### src/rtl/dphy_pkg.sv
// Shared D-PHY HS transmit definitions: idle levels, polarity default,
// and the order in which the two bits of a DDR period go on the wire.
package dphy_pkg;

    // Pad levels while the lane is not in HS drive.
    localparam logic IDLE_DP_DEF = 1'b0;
    localparam logic IDLE_DN_DEF = 1'b0;

    // Lane polarity: 0 = Dp carries the data, 1 = Dp/Dn exchanged.
    localparam bit SWAP_PN_DEF = 1'b0;

    // Which serializer bit owns the first (rising-edge) half-period.
    typedef enum logic {
        B1_FIRST = 1'b0,
        B2_FIRST = 1'b1
    } ddr_order_e;

    localparam ddr_order_e DDR_ORDER = B1_FIRST;

    // XOR DDR encoding: each edge register stores its bit folded with the
    // opposite-edge register, so r_p ^ r_n equals the newest captured bit.
    function automatic logic ddr_enc(input logic bit_in, input logic other_q);
        return bit_in ^ other_q;
    endfunction

endpackage

### src/rtl/ddr_edge_reg.sv
// Single-bit DDR half register: async active-low clear, clocked on the edge
// chosen by RISE. When ld_en is high it captures d, otherwise it loads 0 so
// a disabled lane never keeps stale data around.
module ddr_edge_reg #(
    parameter bit RISE = 1'b1
) (
    input  logic clk,
    input  logic clr_n,
    input  logic ld_en,
    input  logic d,
    output logic q
);

    generate
        if (RISE) begin : g_rise
            // Rising-edge capture, zeroed when not loading.
            always_ff @(posedge clk or negedge clr_n) begin
                if (!clr_n) q <= 1'b0;
                else        q <= ld_en ? d : 1'b0;
            end
        end else begin : g_fall
            // Falling-edge capture, zeroed when not loading.
            always_ff @(negedge clk or negedge clr_n) begin
                if (!clr_n) q <= 1'b0;
                else        q <= ld_en ? d : 1'b0;
            end
        end
    endgenerate

endmodule

### src/rtl/deff_ddr_tx.sv
// D-PHY HS DDR output stage: two bits per TX_DDR_clk period onto Dp/Dn,
// first bit on the rising edge, second on the falling edge.
module deff_ddr_tx
    import dphy_pkg::*;
#(
    parameter bit   SWAP_PN = SWAP_PN_DEF,
    parameter logic IDLE_DP = IDLE_DP_DEF,
    parameter logic IDLE_DN = IDLE_DN_DEF
) (
    input  logic TX_DDR_clk,
    input  logic TX_rst,
    input  logic Enable,
    input  logic Serial_B1,
    input  logic Serial_B2,
    output logic Dp,
    output logic Dn
);

    localparam ddr_order_e ORDER = DDR_ORDER;

    logic [1:0] rst_sync;
    logic       srst_n;
    logic       en_q;
    logic       r_p;
    logic       r_n;
    logic       bit_first;
    logic       bit_second;
    logic       d_p;
    logic       d_n;
    logic       d;
    logic       pos;
    logic       drive;

    // Reset synchronizer: asserts immediately, releases on the 2nd posedge.
    always_ff @(posedge TX_DDR_clk or negedge TX_rst) begin
        if (!TX_rst) rst_sync <= 2'b00;
        else         rst_sync <= {rst_sync[0], 1'b1};
    end

    assign srst_n = rst_sync[1];

    // Enable as seen at the last rising edge; qualifies the falling half.
    always_ff @(posedge TX_DDR_clk or negedge srst_n) begin
        if (!srst_n) en_q <= 1'b0;
        else         en_q <= Enable;
    end

    assign bit_first  = (ORDER == B1_FIRST) ? Serial_B1 : Serial_B2;
    assign bit_second = (ORDER == B1_FIRST) ? Serial_B2 : Serial_B1;

    assign d_p = ddr_enc(bit_first, r_n);
    assign d_n = ddr_enc(bit_second, r_p);

    ddr_edge_reg #(.RISE(1'b1)) u_r_p (
        .clk   (TX_DDR_clk),
        .clr_n (srst_n),
        .ld_en (Enable),
        .d     (d_p),
        .q     (r_p)
    );

    ddr_edge_reg #(.RISE(1'b0)) u_r_n (
        .clk   (TX_DDR_clk),
        .clr_n (srst_n),
        .ld_en (en_q),
        .d     (d_n),
        .q     (r_n)
    );

    // Only one of r_p/r_n changes per edge, so the XOR does not glitch.
    assign d   = r_p ^ r_n;
    assign pos = d ^ SWAP_PN;

    // TX_rst gates the pads directly so idle is immediate on assertion.
    assign drive = en_q & srst_n & TX_rst;

    // Output mux: complementary data while driving, idle levels otherwise.
    always_comb begin
        Dp = IDLE_DP;
        Dn = IDLE_DN;
        if (drive) begin
            Dp = pos;
            Dn = ~pos;
        end
    end

endmodule

### config.mk
export PLATFORM = ihp-sg13g2
export DESIGN_NAME = deff_ddr_tx
export DESIGN_NICKNAME = d
export VERILOG_FILES = /design/src/rtl/dphy_pkg.sv /design/src/rtl/ddr_edge_reg.sv /design/src/rtl/deff_ddr_tx.sv
export SDC_FILE = /design/constraint.sdc
export NUM_CORES = 1
export LEC_CHECK = 0
export BUFFER_PORTS_ARGS = -buffer_cell sg13g2_buf_4
export CELL_PAD_IN_SITES_DETAIL_PLACEMENT = 1
export CELL_PAD_IN_SITES_GLOBAL_PLACEMENT = 1
export CORE_AREA = 18 18 81 84
export CTS_CLUSTER_DIAMETER = 50
export CTS_CLUSTER_SIZE = 4
export DETAILED_ROUTE_END_ITERATION = 12
export DIE_AREA = 0 0 99 102
export PLACE_DENSITY_LB_ADDON = 0.2
export SYNTH_ARGS = -nofsm -noshare
export SYNTH_HDL_FRONTEND = slang
export SYNTH_SLANG_ARGS = --single-unit
### constraint.sdc
create_clock -name TX_DDR_clk -period 0.9 [get_ports TX_DDR_clk]
set_clock_uncertainty 0.2 [all_clocks]
set_input_delay 0.09 -clock TX_DDR_clk [delete_from_list [all_inputs] [get_ports TX_DDR_clk]]
set_output_delay 0.09 -clock TX_DDR_clk [all_outputs]
set_load 0.02 [all_outputs]
### ihp-sg13g2_excerpts/config.mk
# From ihp-sg13g2/config.mk (excerpt)
# A value set with ?= is a default, which the design's own settings replace.
export DONT_USE_CELLS += \
sg13g2_lgcp_1 \
sg13g2_sighold \
sg13g2_slgcp_1 \
sg13g2_dfrbp_2
export CORE_MARGIN ?= 17.5
export PLACE_DENSITY ?= 0.65
export MIN_ROUTING_LAYER    ?= Metal2
export MAX_ROUTING_LAYER    ?= Metal5
### ihp-sg13g2_excerpts/tech.lef
# From ihp-sg13g2/lef/sg13g2_tech.lef (excerpt)
LAYER Metal2
  TYPE ROUTING ;
  DIRECTION VERTICAL ;
  PITCH 0.48 ;
  WIDTH 0.20 ;
END Metal2
LAYER Metal3
  TYPE ROUTING ;
  DIRECTION HORIZONTAL ;
  PITCH 0.42 ;
  WIDTH 0.20 ;
END Metal3
LAYER Metal4
  TYPE ROUTING ;
  DIRECTION VERTICAL ;
  PITCH 0.48 ;
  WIDTH 0.20 ;
END Metal4
LAYER Metal5
  TYPE ROUTING ;
  DIRECTION HORIZONTAL ;
  PITCH 0.42 ;
  WIDTH 0.20 ;
END Metal5
# From ihp-sg13g2/lef/sg13g2_stdcell.lef (excerpt)
SITE CoreSite
  CLASS CORE ;
  SIZE 0.48 BY 3.78 ;
END CoreSite
### ihp-sg13g2_excerpts/setRC.tcl
# From ihp-sg13g2/setRC.tcl (excerpt)
# Resistance in kohm and capacitance in pF, per um of wire. Final timing uses extracted values instead.
set_layer_rc -layer Metal2 -resistance 2.53519E-03 -capacitance 1.69121E-04
set_layer_rc -layer Metal3 -resistance 1.54329E-03 -capacitance 1.82832E-04
set_layer_rc -layer Metal4 -resistance 6.31424E-04 -capacitance 1.66454E-04
set_layer_rc -layer Metal5 -resistance 6.84051E-04 -capacitance 8.57431E-05
set_wire_rc -signal -resistance 2.07259E-03 -capacitance 1.73072E-04
set_wire_rc -clock -resistance 2.48603E-03 -capacitance 1.44812E-04
### ihp-sg13g2_excerpts/cells.lib
/* Parts of the Liberty data used for synthesis and timing (excerpt, values as in the source). It
   holds, for a selection of cell families, the type with the most total area after synthesis of the
   first run. The tables are samples, cut to their first index points. Other cells, attributes and
   tables are omitted. */
/* ihp-sg13g2/lib/sg13g2_stdcell_typ_1p20V_25C.lib */
library (sg13g2_stdcell_typ_1p20V_25C) {
  delay_model : table_lookup;
  capacitive_load_unit (1,pf);
  leakage_power_unit : "1pW";
  time_unit : "1ns";
  voltage_unit : "1V";
  nom_temperature : 25;
  nom_voltage : 1.2;
  operating_conditions (sg13g2_stdcell_typ_1p20V_25C) {
    process : 1;
    temperature : 25;
    voltage : 1.2;
  }
  power_lut_template (passive_POWER_7x1ds1) {
    variable_1 : input_transition_time;
  }
  cell (sg13g2_and2_1) {
    area : 9.072;
    cell_leakage_power : 137.61;
    pin (X) {
      direction : "output";
      function : "(A*B)";
    }
    pin (A) {
      direction : "input";
      capacitance : 0.00254256;
      rise_capacitance : 0.00254437;
      fall_capacitance : 0.00254074;
    }
    pin (B) {
      direction : "input";
      capacitance : 0.00253612;
      rise_capacitance : 0.0025895;
      fall_capacitance : 0.00248274;
    }
  }
  cell (sg13g2_dfrbpq_1) {
    area : 48.9888;
    cell_leakage_power : 510.516;
    pin (Q) {
      direction : "output";
      function : "IQ";
    }
    pin (CLK) {
      direction : "input";
      capacitance : 0.00276968;
      rise_capacitance : 0.00296935;
      fall_capacitance : 0.00253673;
      internal_power () {
        rise_power (passive_POWER_7x1ds1) {
          index_1 ("0.0186, 0.0966");
          values ( \
            "0.0110468, 0.0106605" \
          );
        }
      }
    }
    pin (D) {
      direction : "input";
      capacitance : 0.00141962;
      rise_capacitance : 0.00140953;
      fall_capacitance : 0.00142972;
    }
    pin (RESET_B) {
      direction : "input";
      capacitance : 0.00508666;
      rise_capacitance : 0.00509659;
      fall_capacitance : 0.00507838;
    }
    ff (IQ,IQN) {
      clear : "RESET_B'";
      clocked_on : "CLK";
      next_state : "D";
    }
  }
  cell (sg13g2_nand3_1) {
    area : 9.072;
    cell_leakage_power : 87.1848;
    pin (Y) {
      direction : "output";
      function : "!(A*B*C)";
    }
    pin (A) {
      direction : "input";
      capacitance : 0.00287977;
      rise_capacitance : 0.00291574;
      fall_capacitance : 0.0028438;
    }
    pin (B) {
      direction : "input";
      capacitance : 0.00300949;
      rise_capacitance : 0.00311491;
      fall_capacitance : 0.00290407;
    }
    pin (C) {
      direction : "input";
      capacitance : 0.00297917;
      rise_capacitance : 0.00310025;
      fall_capacitance : 0.00285809;
    }
  }
  cell (sg13g2_xor2_1) {
    area : 14.5152;
    cell_leakage_power : 184.817;
    pin (X) {
      direction : "output";
      function : "(A^B)";
    }
    pin (A) {
      direction : "input";
      capacitance : 0.00574527;
      rise_capacitance : 0.00581365;
      fall_capacitance : 0.00567688;
    }
    pin (B) {
      direction : "input";
      capacitance : 0.00513561;
      rise_capacitance : 0.00521677;
      fall_capacitance : 0.00505445;
    }
  }
}
---- Cells and area after synthesis of the first run, for the excerpt's cell types ----
cells by type
  cell                          number  total area (um^2)
  dfrbpq_1                      5       244.9
  xor2_1                        3       43.5
  and2_1                        2       18.1
  nand3_1                       1       9.1
  types not in the excerpt (4)  4       29.0
  all cells                     15      344.7

==> key figures, run 1 <==
Outcome
  – Run status: finished with violations
  – Failing checks: negative hold slack, negative setup slack

Logic synthesis
  – Synth warnings: 1
  – Post-synth net total: 20
  – Yosys reg bits: 5
  – Cells after Synth: 15
  – Sequential area share after synthesis: 0.711
  – Avg Cell Area, Syn: approximately 23 um2
  – Syn Std Cell Area: around 340 um2
  – Unique masters post-synth: 8

Clocking
  – Root Buffer: buf_2
  – TritonCTS Buffers: 3
  – Clk Latency, worst-skew pair: between 150 and 200 ps
  – TritonCTS clock tree: done
  – Max Buffers Root-to-Sink: 2
  – Htree depth: 1
  – Clock slew at reported path FFs: 40 ps
  – Total clock sinks: 5
  – Cts hold-fix bufs: 3

Placement
  – Area post-placement: between 400 and 500 um2
  – Number of port buffers: 6
  – DP HPWL: ~490 um
  – Gpl congestion: 0.464

Power and ir drop
  – Clock power frac: 0.259
  – Internal Power: about 0.00043 W
  – Lkg Pwr: ~220 nW
  – Sw Share: 0.162
  – Register share of total power: 0.626
  – Pwr/cell area: 914 nW/um2
  – Peak supply drop: ~2.7 mV
  – Logic pwr share: 0.114
  – Switching power: approximately 0.000083 W

Hold path
  – HP Class: primary input to flip-flop
  – Hold Path Stages: 3

Route
  – Total Wirelength: approximately 620 um
  – Drt via density: ~4.2
  – ANT nets after route: 0
  – DRT Pass-1 Iters: 2
  – Initial drt markers: 6
  – Via count: 135
  – WL/cell: 19.4 um
  – # DRC: 0

Timing
  – Fin. Hold Viols: 1
  – Rel. slew slack: 0.950
  – Final Max Tran Viols: 0
  – RSZ-0062 raised after global routing: true
  – TNS Setup: -1620 ps
  – Setup violators final: 5
  – Worst Hold Slack: -37.3 ps
  – Final worst slack: -550 ps
  – Max-fanout violation count: 0
  – Worst Tran Pin Value: around 120 ps

Critical path
  – Slowest cell on crit path: dfrbpq_2
  – CP startpoint: u_r_n.q
  – Crit path capture type: primary output
  – Worst reg2reg path depth: 3
  – Crit path to: Dp
  – Origin of the critical flop-to-flop path: u_r_n.q
  – Reg2reg end: u_r_p.q
  – Worst Setup Start Kind: flip-flop
  – Critical Path, Cell by Cell: xor2_1 > nor2b_2 > buf_8
  – Worst Path Required: 610 ps
  – CP peak stage delay: 180 ps
  – Crit Path Category: flip-flop to primary output
  – Worst Path Max Fanout: 2
  – Reg2Reg Setup Slack: -350 ps
  – Worst EP arrival: between 1000 and 1500 ps

Global routing
  – Number of global-route vias before repair: 181
  – Gr ovfl total: 0
  – Gr usage total: 0.0116
  – Initial antenna violation count: 0
  – First-pass GRT wire length: 1070 um
  – Largest net degree at the start of global routing: 4

Finish
  – Design area: roughly 560 um2
  – Area grow syn2layout: 62.6%
  – # diodes: 0
  – Fillers: around 300
  – Final net count: 38
  – Share of cells above drive strength 1: 0.406

Floorplan
  – FP Rows: 17
  – DIE WIDTH: a little under 100 um
  – Die Y: ~100 um
  – Die Area: approximately 10000 um2
  – Starting Density: 0.0860
  – Tap cell count: 0
  – CORE AREA: between 4000 and 5000 um2
  – I/O pin count: 7

Flow run
  – Max-capacitance violation count: 0
[per-layer routing]
layer   GRT usage  routed length, um
Metal2     0.0202                289
Metal3     0.0253                331
Metal5          0                  0
Metal4          0                  0
[sequential cells by signal, indices dropped and copies added, names as in the netlist]
register	cells
u_r_p.q	1
u_r_n.q	1
rst_sync	2
en_q	1
[worst min path at each step]
| stage | from | end | slack [ps] |
|---|---|---|---|
| after floorplan | Enable | en_q | -80 |
| after global placement | Enable | en_q | -10 |
| after detailed placement | rst_sync[0] | rst_sync[1] | -20 |
| after CTS | Serial_B1 | u_r_p.q | -40 |
| after global routing | Serial_B1 | u_r_p.q | -40 |
| final | Serial_B1 | u_r_p.q | -40 |
[critical path, delay by kind of cell (launching register included)]
family | cells | cell delay [ps]
xor+xnor | 1 | 120
buf+inv | 1 | 90
flops | 1 | 180
simple gates | 1 | 140
[power by group through the flow]
| stage | clock (W) | combinational [W] | sequential [W] |
|---|---|---|---|
| CTS | 0.000141 | 0.0000601 | 0.000318 |
| global placement | 0.00000829 | 0.0000491 | 0.000321 |
| detailed placement | 0.00000829 | 0.0000498 | 0.000321 |
| global route | 0.000157 | 0.0000648 | 0.000322 |
| floorplan | 0.00000829 | 0.0000234 | 0.000322 |
| finish | 0.000133 | 0.0000587 | 0.000321 |
[cell usage after synthesis]
master	n	area, um2
dfrbpq_1	5	245
xor2_1	3	43.5
and2_1	2	18.1
inv_1	1	5.44
nand3_1	1	9.07
nor2_1	1	7.26
nor2b_1	1	9.07
tiehi	1	7.26
[kinds of logic after synthesis]
family	share of synthesized area
xor+xnor	0.126
flops	0.711
buf+inv	0.0158
other cells	0.0211
simple gates	0.126
[what timing repair did]
| action | CTS | global route |
|---|---|---|
| resized for setup | 1 | 2 |
| endpoints found under the setup margin | 5 | 5 |
| hold endpoints to repair | 5 | 1 |
| pin swaps | 4 | 4 |
| setup buffers | 1 | 1 |
[placed cells by master, fill, tap and decap left out, drive strengths merged]
cell type    synthesis  layout
dlygate4sd3          0       3
and2                 2       2
nor2b                1       1
xor2                 3       3
nand3                1       1
buf                  0      13
nor2                 1       1
dfrbpq               5       5
tiehi                1       1
inv                  1       2
[stage by stage]
step                      std cells  hold slack, ps  total power, W  worst slack [ps]   util
final                            32           -37.3        0.000513              -550  0.140
after global routing             32           -37.9        0.000544              -614  0.140
after CTS                        32           -37.9        0.000519              -571  0.139
after detailed placement         25           -15.3        0.000379              -385  0.116
after global placement           25           -13.8        0.000379              -372  0.116
after floorplan                  15           -77.8        0.000354              -294      -
[area by class of cell]
cell class / count / area, um2 / share of cell area
Sequential cell: 5 / 250 / 0.447
Timing Repair Buffer: 13 / 174 / 0.311
Multi-Input combinational cell: 8 / 90.7 / 0.162
Clock buffer: 3 / 27.2 / 0.0485
Clock inverter: 2 / 10.9 / 0.0194
Tie cell: 1 / 7.26 / 0.0129
No activity file was read; power rests on OpenSTA's default activity.
==> inputs of run 2 (changes only) <==
--- a/config.mk
+++ b/config.mk
@@ -9,6 +9,7 @@
 export CELL_PAD_IN_SITES_DETAIL_PLACEMENT = 1
 export CELL_PAD_IN_SITES_GLOBAL_PLACEMENT = 1
 export CORE_AREA = 18 18 81 84
+export CTS_BUF_LIST = sg13g2_buf_8
 export CTS_CLUSTER_DIAMETER = 50
 export CTS_CLUSTER_SIZE = 4
 export DETAILED_ROUTE_END_ITERATION = 12
==> run 2 against run 1 <==
Core utilization grew 1.1 points. Count of clock-buffer cells in the layout did not move. Hold slack improved by 27 ps. The run still ends with negative hold slack, negative setup slack unresolved.
==> key figures, run 2 (synthesized netlist as in run 1, its figures left out) <==
Route
  – Via count: 133 (was 135)
  – WL/cell: 19.3 um (was 19.4 um)
  – Total Wirelength: 619 um (was 620 um)
  – # DRC: 0 (unchanged)
  – Initial drt markers: 11 (was 6)
  – Drt via density: 4.16 (was 4.22)
  – ANT nets after route: 0 (unchanged)
  – Metal4 Wirelength: 0 um (unchanged)
  – Routed length on Metal3: 324 um (was 331 um)
  – Metal2 layer wirelength in the final routing: 294 um (was 289 um)
  – DRT Pass-1 Iters: 2 (unchanged)

Power and ir drop
  – Pwr/cell area: 1180 nW/um2 (was 914 nW/um2)
  – Lkg Pwr: 215 nW (was 217 nW)
  – Pwr Total: 0.000711 W (was 0.000513 W)
  – Peak supply drop: 3.53 mV (was 2.69 mV)

Timing
  – Final worst slack: -535 ps (was -550 ps)
  – Worst Tran Pin Value: 119 ps (was 125 ps)
  – Rel. slew slack: 0.952 (was 0.950)
  – Max-fanout violation count: 0 (unchanged)
  – Fin. Hold Viols: 1 (unchanged)
  – Final Max Tran Viols: 0 (unchanged)
  – RSZ-0062 raised after global routing: true (unchanged)
  – Setup violators final: 5 (unchanged)
  – TNS Setup: -1570 ps (was -1620 ps)
  – Worst Hold Slack: -10.6 ps (was -37.3 ps)

Placement
  – Placement Setup Slack: -385 ps (unchanged)
  – DP HPWL: 489 um (unchanged)
  – Number of port buffers: 6 (unchanged)
  – Gpl congestion: 0.464 (unchanged)

Finish
  – Most frequent cells in the layout: 5 x buf_4, 4 x buf_8, 4 x buf_1 (was 5 x buf_4, 4 x buf_1)
  – Largest register FFs: 2 (unchanged)
  – Fillers: 304 (was 305)
  – Share of cells above drive strength 1: 0.406 (unchanged)
  – Multi-input gate area: 90.7 um2 (unchanged)
  – Area grow syn2layout: 75.3% (was 62.6%)
  – Fin util: 0.151 (was 0.140)
  – # diodes: 0 (unchanged)
  – Final net count: 38 (unchanged)
  – Top reg by flops: rst_sync (unchanged)
  – Commonest non-fill, non-tap cell in the layout: buf_4 (unchanged)
  – Reg area: 250 um2 (unchanged)

Clocking
  – Clk Latency, worst-skew pair: 160 ps (was 170 ps)
  – TritonCTS clock tree: done (unchanged)
  – Clock slew at reported path FFs: 20 ps (was 40 ps)
  – Root Buffer: buf_8 (was buf_2)
  – Max Buffers Root-to-Sink: 2 (unchanged)
  – Htree depth: 1 (unchanged)
  – TritonCTS Buffers: 3 (unchanged)
  – Total clock sinks: 5 (unchanged)

Outcome
  – Failing checks: negative hold slack, negative setup slack (unchanged)
  – Run status: finished with violations (unchanged)

Floorplan
  – CORE AREA: 4010 um2 (unchanged)
  – Tap cell count: 0 (unchanged)
  – I/O pin count: 7 (unchanged)
  – Starting Density: 0.0860 (unchanged)
  – Die Area: 10100 um2 (unchanged)
  – DIE WIDTH: 99 um (unchanged)
  – FP Rows: 17 (unchanged)
  – Die Y: 102 um (unchanged)

Critical path
  – Worst Path Required: 610 ps (about the same)
  – Crit Path Category: flip-flop to primary output (unchanged)
  – Worst reg2reg path depth: 3 (unchanged)
  – Worst Path Max Fanout: 2 (unchanged)
  – Origin of the critical flop-to-flop path: u_r_n.q (unchanged)
  – Crit path capture type: primary output (unchanged)
  – Worst Setup Start Kind: flip-flop (unchanged)
  – Reg2reg end: u_r_p.q (unchanged)
  – Reg2Reg Setup Slack: -360 ps (was -350 ps)
  – Worst EP arrival: 1140 ps (was 1160 ps)

Global routing
  – Initial antenna violation count: 0 (unchanged)
  – Largest net degree at the start of global routing: 4 (unchanged)
  – Gr usage total: 0.0116 (unchanged)
  – First-pass GRT wire length: 1080 um (was 1070 um)
  – Number of global-route vias before repair: 186 (was 181)
  – Gr ovfl total: 0 (unchanged)

Hold path
  – Hold endpoint: u_r_p.q (unchanged)
  – Hold path start: Serial_B1 (unchanged)
  – HP Class: primary input to flip-flop (unchanged)
  – Hold Path Stages: 3 (unchanged)

Flow run
  – Max-capacitance violation count: 0 (unchanged)
## run 2: final cells by class
cell class,count,area share
repair buffers,13,0.288
clock inverters,2,0.0180
flip-flops and latches,5,0.414
clock buffers,3,0.117
multi-input cells,8,0.150
tie cells,1,0.0120
## run 2: critical path: stages (launching register included)
cell and delay, ps:
dfrbpq_2 180, xor2_1 120, nor2b_2 140, buf_8 90
## run 2: per-layer routing
metal   GRT usage  up-vias  part of all wire
Metal4          0        0                 0
Metal1          -       82                 -
Metal5          0        -                 0
Metal2     0.0202       51              0.47
Metal3     0.0253        0              0.52
## run 2: worst max-delay path by stage
stage	start	to	slack, ps	cells past startpoint
global route	u_r_n.q	Dp	-590	3
floorplan	u_r_n.q	Dp	-290	2
CTS	u_r_n.q	Dp	-550	3
finish	u_r_n.q	Dp	-530	3
detailed placement	u_r_n.q	Dp	-380	3
global placement	u_r_n.q	Dp	-370	3
## run 2: power by group
| part | total [W] | internal [W] | switching [W] |
|---|---|---|---|
| Combinational | 0.0000585 | 0.0000404 | 0.0000181 |
| Sequential | 0.000322 | 0.000318 | 0.00000443 |
| Clock | 0.000331 | 0.000251 | 0.0000797 |
## run 2: per-stage QoR
stage / cells / area, um2
after floorplan: 15 / 350
after global placement: 25 / 466
after detailed placement: 25 / 466
after CTS: 32 / 601
after global routing: 32 / 604
final: 32 / 604
## run 2: what timing repair did
item                                    CTS  global route
setup buffers                             1             1
resized for setup                         1             2
endpoints found under the setup margin    5             5
hold buffers                              3             0
endpoints found under the hold margin     5             0
pin swaps                                 4             5
==> inputs of run 3 (changes only) <==
==> constraint.sdc (replaced) <==
create_clock -name TX_DDR_clk -period 0.9 [get_ports TX_DDR_clk]
set_clock_uncertainty 0.2 [all_clocks]
set_input_delay 0.045 -clock TX_DDR_clk [delete_from_list [all_inputs] [get_ports TX_DDR_clk]]
set_output_delay 0.045 -clock TX_DDR_clk [all_outputs]
set_load 0.02 [all_outputs]
==> run 3 against run 2 <==
The flow finishes with violations (negative setup slack). Cell count rose by 9.4%. Core utilization rose by 0.72 points. Global-route usage decreased by 0.063 points. Count of clock-buffer cells in the layout did not move. Clock power is essentially flat. Largest cell class unchanged. Largest power group unchanged. Highest routed layer unchanged.
==> key figures, run 3 (synthesized netlist as in run 1, its figures left out) <==
Outcome
  – Run status: finished with violations (unchanged)
  – Failing checks: negative setup slack (was negative hold slack, negative setup slack)

Critical path
  – Worst path buffer plus inverter count: 2 (was 1)
  – Worst Setup Start Kind: flip-flop (unchanged)
  – Worst Path Required: 650 ps (was 610 ps)
  – Worst Path Max Fanout: 2 (unchanged)
  – Critical Path, Cell by Cell: xor2_1 > buf_1 > nor2_1 > buf_4 (was xor2_1 > nor2b_2 > buf_8)
  – Slowest cell on crit path: dfrbpq_1 (was dfrbpq_2)
  – CP top delay family: buffers and inverters (was flip-flops)
  – Crit path capture type: primary output (unchanged)
  – CP peak stage delay: 170 ps (was 180 ps)
  – Crit Path Category: flip-flop to primary output (unchanged)
  – Worst EP arrival: 1140 ps (about the same)

Power and ir drop
  – Peak supply drop: 8.87 mV (was 3.53 mV)
  – Register share of total power: 0.448 (was 0.453)
  – Internal Power: 0.000614 W (was 0.000609 W)
  – Switching power: 0.000102 W (about the same)
  – Clock power frac: 0.459 (was 0.465)
  – Sw Share: 0.143 (was 0.144)
  – Pwr/cell area: 1130 nW/um2 (was 1180 nW/um2)
  – Logic pwr share: 0.093 (was 0.082)
  – Lkg Pwr: 212 nW (was 215 nW)

Route
  – # DRC: 0 (unchanged)
  – ANT nets after route: 0 (unchanged)
  – WL/cell: 18.1 um (was 19.3 um)
  – Drt via density: 4.23 (was 4.16)
  – DRT Pass-1 Iters: 2 (unchanged)
  – Initial drt markers: 9 (was 11)
  – Via count: 148 (was 133)
  – Total Wirelength: 635 um (was 619 um)

Finish
  – Fillers: 312 (was 304)
  – Final net count: 41 (was 38)
  – Commonest non-fill, non-tap cell in the layout: buf_1 (was buf_4)
  – # diodes: 0 (unchanged)
  – Largest register FFs: 2 (unchanged)
  – Share of cells above drive strength 1: 0.343 (was 0.406)
  – Design area: 633 um2 (was 604 um2)
  – Area grow syn2layout: 83.7% (was 75.3%)
  – Most frequent cells in the layout: 6 x buf_1, 5 x buf_4, 4 x buf_8, 4 x dlygate4sd3_1 (was 5 x buf_4, 4 x buf_8, 4 x buf_1)
  – Top reg by flops: rst_sync (unchanged)
  – Post-Layout Cell Count: 35 (was 32)

Clocking
  – TritonCTS Buffers: 3 (unchanged)
  – Root Buffer: buf_8 (unchanged)
  – Max Buffers Root-to-Sink: 2 (unchanged)
  – Clk Latency, worst-skew pair: 160 ps (about the same)
  – Clock slew at reported path FFs: 20 ps (about the same)
  – Htree depth: 1 (unchanged)
  – Total clock sinks: 5 (unchanged)
  – TritonCTS clock tree: done (unchanged)

Floorplan
  – FP Rows: 17 (unchanged)
  – Die Area: 10100 um2 (unchanged)
  – CORE AREA: 4010 um2 (unchanged)
  – DIE WIDTH: 99 um (unchanged)
  – Tap cell count: 0 (unchanged)
  – Starting Density: 0.0860 (unchanged)
  – I/O pin count: 7 (unchanged)
  – Die Y: 102 um (unchanged)

Placement
  – Placement Setup Slack: -336 ps (was -385 ps)
  – Gpl congestion: 0.464 (about the same)
  – Inst Count DP: 25 (unchanged)
  – Area post-placement: 466 um2 (unchanged)
  – Number of port buffers: 6 (unchanged)

Global routing
  – Largest net degree at the start of global routing: 4 (unchanged)
  – Number of global-route vias before repair: 166 (was 186)
  – Initial antenna violation count: 0 (unchanged)
  – Gr usage total: 0.0110 (was 0.0116)
  – Gr ovfl total: 0 (unchanged)
  – First-pass GRT wire length: 986 um (was 1080 um)

Timing
  – Final worst slack: -486 ps (was -535 ps)
  – Rel. slew slack: 0.952 (about the same)
  – Final Max Tran Viols: 0 (unchanged)
  – Worst Tran Pin Value: 120 ps (was 119 ps)
  – Max-fanout violation count: 0 (unchanged)
  – Fin. Hold Viols: 0 (was 1)
  – RSZ-0062 raised after global routing: true (unchanged)
  – Setup violators final: 5 (unchanged)

Flow run
  – Max-capacitance violation count: 0 (unchanged)

Hold path
  – HP Class: primary input to primary output (was primary input to flip-flop)
run 3: changes by cell type in the layout (fill, tap and decap cells not counted):
cell | previous run | this run
dfrbpq_1 | 2 | 3
dfrbpq_2 | 3 | 2
buf_1 | 4 | 6
dlygate4sd3_1 | 3 | 4
run 3: power by group through the flow:
| stage | registers (W) | logic, W | clock network (W) |
|---|---|---|---|
| detailed placement | 0.000322 | 0.0000493 | 0.00000829 |
| global route | 0.000322 | 0.0000727 | 0.000349 |
| global placement | 0.000322 | 0.0000491 | 0.00000829 |
| CTS | 0.000320 | 0.0000643 | 0.000338 |
| floorplan | 0.000322 | 0.0000234 | 0.00000829 |
| finish | 0.000321 | 0.0000663 | 0.000329 |
run 3: path summary, 6_finish.rpt:
kind / depth (start not counted) / start / slack, ps / end
max: 4 / u_r_n.q / -490 / Dn
min: 4 / TX_rst / 130 / Dp
max reg2reg: 3 / u_r_n.q / -370 / u_r_p.q
min reg2reg: 1 / rst_sync[1] / 200 / u_r_p.q
max in group asynchronous: 0 / rst_sync[1] / -20 / u_r_n.q
min in group asynchronous: 1 / rst_sync[1] / 200 / u_r_p.q
run 3: worst register-to-register path, stage by stage (launching register included):
cell and delay, ps:
dfrbpq_1 180, buf_1 80, xor2_1 110, and2_1 90
run 3: cell type report:
type | count | area [um2] | share of cell area
clock inverter | 2 | 10.9 | 0.0172
sequential | 5 | 249 | 0.393
timing repair buffer | 16 | 205 | 0.324
multi-input combinational | 8 | 90.7 | 0.143
clock buffer | 3 | 70.8 | 0.112
tie | 1 | 7.26 | 0.0115
run 3: metrics by stage:
stage / setup TNS [ps] / power (W) / hold slack, ps / utilization
floorplan: -992 / 0.000354 / -123 / -
CTS: -1550 / 0.000721 / 147 / 0.156
global route: -1710 / 0.000744 / 168 / 0.158
global placement: -1200 / 0.000379 / -58.7 / 0.116
finish: -1530 / 0.000716 / 134 / 0.158
detailed placement: -1210 / 0.000379 / -57.4 / 0.116
run 3: metal layers:
layer   wire (um)  vias to the layer above  global-route usage
Metal1          -                       89                   -
Metal2        299                       59              0.0188
Metal3        335                        0              0.0242
Metal4          0                        0                   0
Metal5          0                        -                   0
run 3: repair_timing:
action | 4_1_cts | 5_1_grt
hold endpoints to repair | 5 | 0
pin swaps | 3 | 5
endpoints found under the setup margin | 5 | 5
setup buffers | 2 | 2
gates resized for setup | 1 | 1
hold buffers | 4 | 0
